==> src/rtl/rc5_decryption.sv <==
// RC5-32/12 block decryptor. Iterative: one inverse round per clock,
// with valid/ready handshakes on the ciphertext input and plaintext output.
// The expanded key table is a fixed ROM shared with the encryption core.
module rc5_decryption #(
    parameter int WORD_SIZE  = 32,
    parameter int NUM_ROUNDS = 12
) (
    input  logic                   clk,
    input  logic                   rst,
    input  logic                   in_valid,
    output logic                   in_ready,
    input  logic [2*WORD_SIZE-1:0] d_in,
    output logic                   out_valid,
    input  logic                   out_ready,
    output logic [2*WORD_SIZE-1:0] d_out,
    output logic                   busy
);

    typedef enum logic [1:0] {
        IDLE  = 2'd0,
        ROUND = 2'd1,
        FINAL = 2'd2,
        OUT   = 2'd3
    } state_t;

    localparam logic [3:0] LAST_ROUND = 4'(NUM_ROUNDS);

    state_t                 state;
    logic [WORD_SIZE-1:0]   a, b;
    logic [3:0]             round;
    logic [WORD_SIZE-1:0]   b_new, a_new;

    // Expanded key ROM S[0..25]
    function automatic logic [WORD_SIZE-1:0] key(input logic [4:0] idx);
        case (idx)
            5'd0:    key = 32'h00000000;
            5'd1:    key = 32'h00000000;
            5'd2:    key = 32'h46F8E8C5;
            5'd3:    key = 32'h460C6085;
            5'd4:    key = 32'h70F83B8A;
            5'd5:    key = 32'h284B8303;
            5'd6:    key = 32'h513E1454;
            5'd7:    key = 32'hF621ED22;
            5'd8:    key = 32'h3125065D;
            5'd9:    key = 32'h11A83A5D;
            5'd10:   key = 32'hD427686B;
            5'd11:   key = 32'h713AD82D;
            5'd12:   key = 32'h4B792F99;
            5'd13:   key = 32'h2799A4DD;
            5'd14:   key = 32'hA7901C49;
            5'd15:   key = 32'hDEDE871A;
            5'd16:   key = 32'h36C03196;
            5'd17:   key = 32'hA7EFC249;
            5'd18:   key = 32'h61A78BB8;
            5'd19:   key = 32'h3B0A1D2B;
            5'd20:   key = 32'h4DBFCA76;
            5'd21:   key = 32'hAE162167;
            5'd22:   key = 32'h30D76B0A;
            5'd23:   key = 32'h43192304;
            5'd24:   key = 32'hF6CC1431;
            5'd25:   key = 32'h65046380;
            default: key = '0;
        endcase
    endfunction

    // Rotate right via a doubled word so an amount of 0 never becomes a
    // full-width shift.
    function automatic logic [WORD_SIZE-1:0] ror(input logic [WORD_SIZE-1:0] x,
                                                 input logic [4:0]           n);
        logic [2*WORD_SIZE-1:0] t;
        t = {x, x} >> n;
        return t[WORD_SIZE-1:0];
    endfunction

    // One inverse round: undo B first (it was written last), then A using new B
    always_comb begin
        b_new = ror(b - key({round, 1'b1}), a[4:0]) ^ a;
        a_new = ror(a - key({round, 1'b0}), b_new[4:0]) ^ b_new;
    end

    assign busy = (state != IDLE);

    // Control FSM and datapath registers
    always_ff @(posedge clk) begin
        if (rst) begin
            state     <= IDLE;
            in_ready  <= 1'b1;
            out_valid <= 1'b0;
            d_out     <= '0;
            a         <= '0;
            b         <= '0;
            round     <= '0;
        end else begin
            case (state)
                IDLE: begin
                    in_ready <= 1'b1;
                    if (in_valid && in_ready) begin
                        a        <= d_in[2*WORD_SIZE-1:WORD_SIZE];
                        b        <= d_in[WORD_SIZE-1:0];
                        round    <= LAST_ROUND;
                        in_ready <= 1'b0;
                        state    <= ROUND;
                    end
                end
                ROUND: begin
                    a     <= a_new;
                    b     <= b_new;
                    round <= round - 4'd1;
                    if (round == 4'd1)
                        state <= FINAL;
                end
                FINAL: begin
                    d_out     <= {a - key(5'd0), b - key(5'd1)};
                    out_valid <= 1'b1;
                    state     <= OUT;
                end
                OUT: begin
                    if (out_valid && out_ready) begin
                        out_valid <= 1'b0;
                        in_ready  <= 1'b1;
                        state     <= IDLE;
                    end
                end
                default: begin
                    state     <= IDLE;
                    in_ready  <= 1'b1;
                    out_valid <= 1'b0;
                    d_out     <= '0;
                    a         <= '0;
                    b         <= '0;
                    round     <= '0;
                end
            endcase
        end
    end

endmodule
==> config.mk <==
export PLATFORM = ihp-sg13g2
export DESIGN_NAME = rc5_decryption
export DESIGN_NICKNAME = d
export VERILOG_FILES = /design/src/rtl/rc5_decryption.sv
export SDC_FILE = /design/constraint.sdc
export NUM_CORES = 1
export LEC_CHECK = 0
export BUFFER_PORTS_ARGS = -buffer_cell sg13g2_buf_4
export CELL_PAD_IN_SITES_DETAIL_PLACEMENT = 2
export CELL_PAD_IN_SITES_GLOBAL_PLACEMENT = 2
export CORE_MARGIN = 35
export CORE_UTILIZATION = 40
export DETAILED_ROUTE_END_ITERATION = 8
export PLACE_DENSITY = 0.83
export SYNTH_ARGS = -nofsm -noshare
export SYNTH_HDL_FRONTEND = slang
export SYNTH_SLANG_ARGS = --single-unit
==> constraint.sdc <==
create_clock -name clk -period 3.9 [get_ports clk]
set_input_delay 0.78 -clock clk [delete_from_list [all_inputs] [get_ports clk]]
set_output_delay 0.78 -clock clk [all_outputs]
set_load 0.01 [all_outputs]
# Yosys cells after proc, flatten, opt, wreduce, memory -nomap -nowiden
# Memory sizes are Yosys's and may differ from the RTL's. A register that Yosys moved wholly into a read port is not among the register bits.
# Cells that the tools add are included.
# classes
add_sub_neg	3
eq_ne	7
shifts	2
mux	19
bitwise_logic	2
n_reduce_logical	11
# ops
operator	count
32-bit one-hot mux with 2 select lines	2
64-bit by 5-bit >> shifter with 32-bit output	2
32-bit two-way mux	2
32-bit subtractor	2
32-bit bitwise XOR	2
5-bit two-way mux	4
2-bit one-hot mux with 4 select lines	1
4-bit one-hot mux with 2 select lines	1
2-bit nonzero test	4
2-bit two-way mux	3
2-bit != test, second input constant	3
2-bit AND reduction	3
2-bit equality test, second input constant	2
4-bit by 1-bit equality test with 1-bit output, second input constant	1
4-bit two-way mux	1
1-bit one-hot mux with 2 select lines	2
4-bit by 1-bit subtractor with 4-bit output, second input constant	1
1-bit two-way mux	3
3-bit AND reduction	1
2-bit by 1-bit equality test with 1-bit output, second input constant	1
1-bit logical AND	2
2-bit logical NOT	1
# word_totals
regBits	136
romBits	2048
inputBits	68
n_memories	2
# mem_list
name	depth	word_bits	rd	rd_ports_with_merged_regs	wr	line	rtl
(name not given)	32	32	1	1	0	35	case (idx)
(name not given)	32	32	1	1	0	35	

# Depth between registers and ports, before layout
# Gate-level depths: netlist (run 1).
# depth
ltp_word	6
depth_mapped	31

# Worst setup path after synthesis (run 1)
# OpenSTA, ideal clock, no wires.
# synth_timing
kind	register to register
from	register b[15]
to	register a[12]
arrival_time_ps	3315
required_time_ps	3772
slack_ps	457
stages_incl_launch_ff	28
synth_period_minus_slack_ps	3443
cell_sequence	dfrbpq_1 -> buf_4 -> nor2b_1 -> buf_2 -> a221oi_1 -> buf_2 -> o21ai_1 -> and3_1 -> buf_4 -> or3_1 -> buf_2 -> a221oi_1 -> nand2_2 -> a221oi_1 -> nand3_1 -> and2_1 -> buf_4 -> a21o_1 -> buf_4 -> nor3_2 -> mux2_1 -> a221oi_1 -> buf_2 -> a22oi_1 -> mux4_1 -> a221oi_1 -> mux2_1 -> o21ai_1
# synth_between
elab_chain_cells	6
# synth_rtl
element	line	rtl
start: declaration	29	logic [WORD_SIZE-1:0] a, b;
start signal: assignment	99	b <= d_in[WORD_SIZE-1:0];
start signal: assignment	107	b <= b_new;
32-bit subtractor (*)	77	b_new = ror(b - key({round, 1'b1}), a[4:0]) ^ a;
64-bit by 5-bit >> shifter with 32-bit output (*)	71	t = {x, x} >> n;
32-bit bitwise XOR (*)	77	
64-bit by 5-bit >> shifter with 32-bit output	71	
32-bit bitwise XOR (*)	78	a_new = ror(a - key({round, 1'b0}), b_new[4:0]) ^ b_new;
32-bit one-hot mux with 2 select lines (*)	94	case (state)
end signal: assignment	98	a <= d_in[2*WORD_SIZE-1:WORD_SIZE];
end signal: assignment	106	a <= a_new;
end: declaration	29	
# Mark *: on every way between the ends. The rest lies on a longest branch, timed or not.
# A chain may end at the register's enable or synchronous reset.

==> results of run 1 <==
==> area by class of cell <==
class                   instances  area (µm²)
fillers                      6298       44800
clock buffers                  49        2220
multi-input cells            2315       25400
flip-flops and latches        200        9830
tie cells                     200        1450
inverters                      83         463
diodes                          1        5.44
repair buffers               1102       10800
clock inverters                 8        43.5
==> routing by layer <==
metal   part of all wire [%]  routed length (µm)
Metal2                    39               93000
Metal3                    40               94900
Metal4                    20               47200
Metal5                   1.8                4400
==> synth_stat cells, drive strengths merged <==
cell | count | area share [%]
o21ai | 228 | 5.3
nand4 | 32 | 0.90
xnor2 | 81 | 3.0
or4 | 22 | 0.83
inv | 83 | 1.2
a21o | 54 | 1.8
or2 | 43 | 1.0
nand2 | 363 | 6.9
a21oi | 289 | 6.8
or3 | 20 | 0.66
dfrbpq | 200 | 25
and3 | 22 | 0.72
mux4 | 56 | 5.5
buf | 413 | 9.5
nand3 | 100 | 2.3
and2 | 69 | 1.6
nand3b | 24 | 0.79
nor2b | 84 | 2.0
xor2 | 44 | 1.7
mux2 | 96 | 4.5
and4 | 17 | 0.64
nor3 | 80 | 2.0
tiehi | 1 | 0.019
a22oi | 46 | 1.3
nor4 | 56 | 1.9
a221oi | 108 | 4.1
nor2 | 257 | 4.8
nand2b | 124 | 2.9
==> worst reg2reg max path: cells and delay by family, from the launching register on <==
kind | cells | stage delay (ps)
AO/OA/AOI/OAI | 10 | 1680
buffers and inverters | 11 | 1340
flip-flops | 1 | 220
multiplexers | 2 | 480
AND/OR/NAND/NOR | 6 | 1100
==> per-stage QoR <==
step           area [µm²]  setup TNS (ps)
6_report            50200          -35610
4_1_cts             48300           -6490
2_1_floorplan       40100               0
3_5_place_dp        44200          -11450
3_3_place_gp        44200           -2770
5_1_grt             50200          -39910
==> repair_timing <==
| item | 4_1_cts | 5_1_grt |
|---|---|---|
| setup buffers | 132 | 180 |
| endpoints found under the setup margin | 32 | 57 |
| gates resized for setup | 151 | 161 |
| pin swaps | 126 | 144 |
| endpoints found under the hold margin | 0 | 0 |
==> cells by family (layout without fill, tap and decap cells) <==
family | count (synthesis) | in the layout | synth area share, %
buffers and inverters | 496 | 1242 | 10.7
other | 1 | 201 | 0.0188
DFF | 200 | 200 | 25.3
AOI/OAI and AO/OA | 725 | 725 | 19.3
xor gates and xnor gates | 125 | 125 | 4.69
muxes | 152 | 152 | 10.0
and+or+nand+nor | 1313 | 1313 | 30.0
==> worst min path at each step <==
stage           endpoint  cells after the start      start
2_1_floorplan  d_out[29]                      2      b[29]
3_3_place_gp   d_out[16]                      2  d_out[16]
3_5_place_dp   d_out[21]                      2  d_out[21]
4_1_cts        d_out[21]                      2  d_out[21]
5_1_grt        d_out[39]                      2  d_out[39]
6_report       d_out[25]                      2  d_out[25]
==> flow_summary_export.csv, run 1 <==
group,metric,value,unit
grt,antenna_found_initial,1,
placement,placed_cells,3638,
grt,use_metal2,42.4,%
clock_tree,root_buffer,"buf_16",
timing,final_hold_viol_count,0,
floorplanning,start_util,40.7,%
placement,dpl.hpwl,139000,µm
timing,final.min_clock_period,5000,ps
worst_setup_path,worstPathBufferInverterCount,11,
worst_setup_path,cpMaxStageDelayCell,"nor4_2",
worst_setup_path,crit_fanout,5,
yosys,synth_seq_cells,200,
detailed_routing,drt-total-wl,240000,µm
timing,fin_ws,-1100,ps
yosys,avgSynthCellArea,12.8,µm²
timing,slew_headroom,59.2,%
grt,use_metal4,6.46,%
cells_and_area,area_delta_synth_final,29.9,%
clock_tree,clk_pin_slew_worst_paths,30,ps
timing,period_share,128,%
timing,drv_fanout,1,
worst_setup_path,slowest_delay,270,ps
yosys,yosys_warnings,1,
status,violations,"fanout limit, setup timing",
timing,hold_ws,304,ps
timing,fmax,0.200,GHz
cells_and_area,fin_cells,3958,
cells_and_area,postLayoutCoreUtil,52.8,%
timing,tightestPinTransition,1020,ps
detailed_routing,via_count,33400,
yosys,seq_area_frac_synth,25.3,%
grt,grt_start_max_net_pins,17,
cells_and_area,final_common_cell,"buf_1",
yosys,synthCells,3012,
worst_setup_path,critPathCapture,"a[13]",
worst_setup_path,cp.arrival,5110,ps
clock_tree,clock_latency,330,ps
floorplanning,floorplan.die_area,0.145,mm²
worst_setup_path,r2r-end,"a[13]",
timing,rsz0062_at_grt,"yes",
placement,gp_congestion,0.591,
grt,grt_pass1_vias,29600,
clock_tree,numCtsBuffers,49,
floorplanning,core-area,0.0951,mm²
detailed_routing,ant_nets,0,
job,timing.max_cap.violations,0,
floorplanning,tap_cells,0,
timing,setup_viol,60,
timing,skew,22.8,ps
floorplanning,dieHeight,381,µm
cells_and_area,layout-drive-gt1-share,16.0,%
detailed_routing,vias_per_cell,8.44,
worst_setup_path,worst_r2r_path_depth,29,
detailed_routing,drc,0,
status,outcome,"finished with violations",
clock_tree,holdBufCountCts,0,
detailed_routing,wl_per_cell,60.5,µm
grt,overflow,0,
cells_and_area,nNetsFinal,4019,
cells_and_area,layout_common_cells,"buf_1, nand2_1, a21oi_1, nor2_1, o21ai_1",
yosys,ys_types,39,
floorplanning,die_x,381,µm
worst_setup_path,cp.depth,29,
grt,grt_busiest_layer,"Metal2",
detailed_routing,first_iter_violations,4802,
placement,pre_cts_ws,-461,ps
yosys,synth.cell_area,0.0387,mm²
detailed_routing,drt_pass1_iterations,5,
worst_setup_path,required,4010,ps
clock_tree,cts.sinks,200,
worst_setup_path,crit_path_frequent_cell,"buf_1",
floorplanning,io_pins,135,
clock_tree,clk_path_buf_depth,3,
clock_tree,cts_htree_levels,5,
grt,grtUsagemetal3,26.5,%
grt,grt_use_total,18.5,%
worst_setup_path,critPathTopFamily,"compound AO/OA/AOI/OAI gates",
worst_setup_path,setup.worst_path.end_class,"register",
floorplanning,rows,81,
worst_setup_path,r2r_slack,-1100,ps
placement,numPortBuffers,134,
worst_setup_path,start_kind,"register",
timing,maxSlewViolCount,0,
clock_tree,cts_tree,"built",
min_path,hold_path.class,"reg2reg",
grt,grt_first_pass_wirelength,290000,µm
worst_setup_path,setup.worst_path.class,"reg2reg",
Power of run 1 is left out: the tool's default activity adds up to more than one toggle a clock period on the data nets, which glitch-free logic cannot reach.
==> run 2: changes to the inputs <==
Settings changed: ABC_AREA set to 1, CORE_UTILIZATION 40 to 38.
==> flow_summary_export.csv, run 2 <==
group,metric,value,unit
clock_tree,root_buffer,"buf_16",
clock_tree,cts.sinks,200,
yosys,synth_top_area_share,33.4,%
timing,worst_endpoint_kind,"sequential cell input",
yosys,seq_area_frac_synth,33.4,%
floorplanning,dieHeight,348,µm
yosys,yosys_warnings,1,
yosys,ys_types,31,
yosys,synth_top_cells_by_count,"nand3_1, nand2_1, a21oi_1",
yosys,yosysMostFrequentCell,"nand3_1",
status,tool.error,"[ERROR DPL-0033] detailed placement checks failed during check placement.",
floorplanning,rows,72,
floorplanning,start_util,38.8,%
timing,crit_endpoint,"a[24]$_SDFFE_PP0P_/D",
yosys,yosys.area.top_type,"dfrbpq_1",
grt,antenna_found_initial,4,
floorplanning,die_x,348,µm
yosys,synth.area.top_cells,"dfrbpq_1, nand3_1, nand2_1",
yosys,avgSynthCellArea,12.1,µm²
yosys,synthCells,2418,
yosys,synth.cell_area,0.0293,mm²
clock_tree,numCtsBuffers,49,
grt,grt_start_max_net_pins,17,
floorplanning,io_pins,135,
clock_tree,holdBufCountCts,0,
placement,gp_congestion,0.552,
placement,pre_cts_ws,-1470,ps
yosys,synth_seq_cells,200,
clock_tree,clk_path_buf_depth,3,
placement,dpl.hpwl,103000,µm
yosys,ys.flop_type,"dfrbpq_1",
placement,numPortBuffers,134,
status,outcome,"aborted with a tool error",
clock_tree,cts_htree_levels,5,
status,stop_stage,"global routing",
run 2: cell types whose count changed after synthesis, moves of 70 or more:
cell / delta
a221oi_1: -76
nor3_1: -72
buf_1: -185
mux2_1: -89
nand3_1: +335
nand2b_1: -70
inv_1: +160
run 2: timing repair:
item,in CTS
endpoints found under the setup margin,64
gates resized for setup,108
setup buffers,196
pin swaps,76
run 2: per-stage QoR:
step / instance area (µm²) / std cells / util, %
after CTS: 40500 / 3468 / 53.6
after floorplan: 30800 / 2617 / -
after detailed placement: 36200 / 3216 / 48.0
after global placement: 36200 / 3216 / 48.0
run 2: logic make-up after synthesis:
group	synth area share [%]
other	0.0247
flip-flops	33.4
buffers and inverters	11.3
XOR/XNOR	4.70
AND/OR/NAND/NOR	33.3
multiplexers	0.433
AO/OA/AOI/OAI	16.9
==> run 3: changes to the inputs <==
Settings changed: CELL_PAD_IN_SITES_DETAIL_PLACEMENT 2 to unset, CELL_PAD_IN_SITES_GLOBAL_PLACEMENT 2 to unset, CORE_UTILIZATION 38 to 40, PLACE_DENSITY 0.83 to unset, PLACE_DENSITY_LB_ADDON set to 0.15.
==> flow_summary_export.csv, run 3 <==
group,metric,value,unit
timing,tightestPinTransition,705,ps
cells_and_area,layout_common_cells,"buf_1, nand3_1, nand2_1, inv_1, a21oi_1",
worst_setup_path,crit_path_frequent_cell,"buf_1",
worst_setup_path,worst_r2r_path_depth,58,
clock_tree,clock_latency,390,ps
clock_tree,clk_pin_slew_worst_paths,40,ps
detailed_routing,drt-total-wl,104000,µm
cells_and_area,area_delta_synth_final,41.8,%
clock_tree,cts_tree,"built",
yosys,avgSynthCellArea,12.1,µm²
yosys,synthCells,2418,
floorplanning,io_pins,135,
floorplanning,core-area,0.0716,mm²
cells_and_area,final_common_cell,"buf_1",
grt,grt_pass1_vias,20200,
yosys,seq_area_frac_synth,33.4,%
detailed_routing,wl_metal4,9830,µm
grt,antenna_found_initial,0,
cells_and_area,layout-drive-gt1-share,16.9,%
floorplanning,dieHeight,341,µm
worst_setup_path,required,4160,ps
timing,skew,10.9,ps
job,timing.max_cap.violations,0,
floorplanning,start_util,40.9,%
timing,rsz0062_at_grt,"yes",
worst_setup_path,r2r_slack,-1110,ps
worst_setup_path,worstPathBufferInverterCount,29,
status,violations,"fanout limit, setup timing",
yosys,yosys_warnings,1,
detailed_routing,drt_pass1_iterations,5,
timing,fmax,0.200,GHz
grt,grt_first_pass_wirelength,149000,µm
timing,period_share,129,%
placement,gp_congestion,0.563,
yosys,synth-simple-area-share,33.3,%
grt,grt_start_max_net_pins,17,
worst_setup_path,setup.worst_path.class,"reg2reg",
min_path,hold_path.class,"reg2reg",
floorplanning,floorplan.die_area,0.116,mm²
yosys,yosysMostFrequentCell,"nand3_1",
detailed_routing,first_iter_violations,1714,
detailed_routing,ant_nets,0,
min_path,whs_endpoint,"a[6]",
yosys,ys_types,31,
floorplanning,tap_cells,0,
yosys,synth.area.top_cells,"dfrbpq_1, nand3_1, nand2_1",
detailed_routing,metal2_length,46900,µm
timing,slew_headroom,71.9,%
worst_setup_path,critPathTopFamily,"buffers and inverters",
yosys,synth_top_area_share,33.4,%
clock_tree,cts.sinks,200,
detailed_routing,vias_per_cell,5.91,
yosys,synth_top_cells_by_count,"nand3_1, nand2_1, a21oi_1",
timing,setup_viol,64,
worst_setup_path,start_kind,"register",
worst_setup_path,setup.worst_path.end_class,"register",
yosys,muxShareOfSynthArea,0.433,%
floorplanning,rows,70,
clock_tree,numCtsBuffers,49,
detailed_routing,wl_metal3,46600,µm
clock_tree,clk_path_buf_depth,3,
worst_setup_path,r2r-end,"a[25]",
yosys,yosys.area.top_type,"dfrbpq_1",
cells_and_area,nNetsFinal,3633,
min_path,hold_start,"a[6]",
grt,overflow,0,
yosys,synth_compound_area_share,16.9,%
worst_setup_path,cp.arrival,5270,ps
placement,pre_cts_ws,-780,ps
timing,maxSlewViolCount,0,
detailed_routing,drc,0,
yosys,synth_seq_cells,200,
yosys,synth.cell_area,0.0293,mm²
detailed_routing,wl_per_cell,29.0,µm
worst_setup_path,crit_fanout,6,
worst_setup_path,slowest_delay,190,ps
yosys,synth_xor_area_share,4.70,%
timing,drv_fanout,1,
yosys,ys.flop_type,"dfrbpq_1",
timing,final.min_clock_period,5010,ps
grt,grt_use_total,11.2,%
clock_tree,cts_htree_levels,5,
clock_tree,holdBufCountCts,0,
placement,numPortBuffers,134,
placement,dpl.hpwl,81300,µm
yosys,synth_comb_area_leader,"simple AND/OR/NAND/NOR gates",
min_path,whs_path_depth,2,
detailed_routing,topRoutingLayerUsed,"Metal5",
status,outcome,"finished with violations",
timing,fin_ws,-1110,ps
clock_tree,root_buffer,"buf_8",
floorplanning,die_x,341,µm
timing,final_hold_viol_count,0,
worst_setup_path,cpMaxStageDelayCell,"dfrbpq_1",
detailed_routing,via_count,21100,
-- run 3: cell counts after synthesis --
No cell type changed its count.
-- run 3: worst max path at each step --
stage             start     to  slack, ps  depth (start not counted)
4_1_cts        register  a[23]       -690                         49
3_5_place_dp       b[1]  a[23]       -780                         51
5_1_grt        register   a[3]      -1400                         52
6_report       register  a[25]      -1110                         58
2_1_floorplan      b[1]  a[25]        130                         47
3_3_place_gp       b[1]  a[23]       -740                         51
-- run 3: what timing repair did --
| action | in CTS | in global routing |
|---|---|---|
| setup buffers | 322 | 115 |
| gates resized for setup | 98 | 226 |
| setup endpoints to repair | 64 | 64 |
| pin swaps | 104 | 172 |
-- run 3: metal layers --
metal | GRT usage [%] | vias to the layer above
Metal5 | 0 | -
Metal4 | 1.44 | 39
Metal3 | 18.6 | 1196
Metal2 | 25.6 | 9623
Metal1 | - | 10300
-- run 3: layout make-up --
type	instances	area, µm²
fillers	4121	30100
multi-input cells	1790	17000
clock buffers	49	1500
diodes	2	10.9
repair buffers	1076	10400
clock inverters	8	43.5
tie cells	200	1450
inverters	248	1400
flip-flops and latches	200	9800
-- run 3: kinds of logic (layout without fill, tap and decap cells) --
logic type | Yosys count | after routing
AOI/OAI and AO/OA | 511 | 511
buffers and inverters | 427 | 1381
other | 1 | 202
DFF | 200 | 200
and+or+nand+nor | 1177 | 1177
xor gates and xnor gates | 95 | 95
muxes | 7 | 7
-- run 3: tightest hold or removal path, cell delays in order, from the launching register on --
cell and delay [ps]:
dfrbpq_1 180, nand2_1 40, a21oi_1 50
-- run 3: stage by stage --
step	hold slack [ps]	setup TNS (ps)	cell area, µm²	cells	utilization, %
finish	317	-46600	41600	3573	58.0
global route	333	-66830	41600	3571	58.0
CTS	314	-25110	40100	3536	55.9
detailed placement	303	-26510	35600	3159	49.7
global placement	299	-22440	35600	3159	49.7
floorplan	281	0	30800	2617	-
Power of run 3 is left out for the same reason.
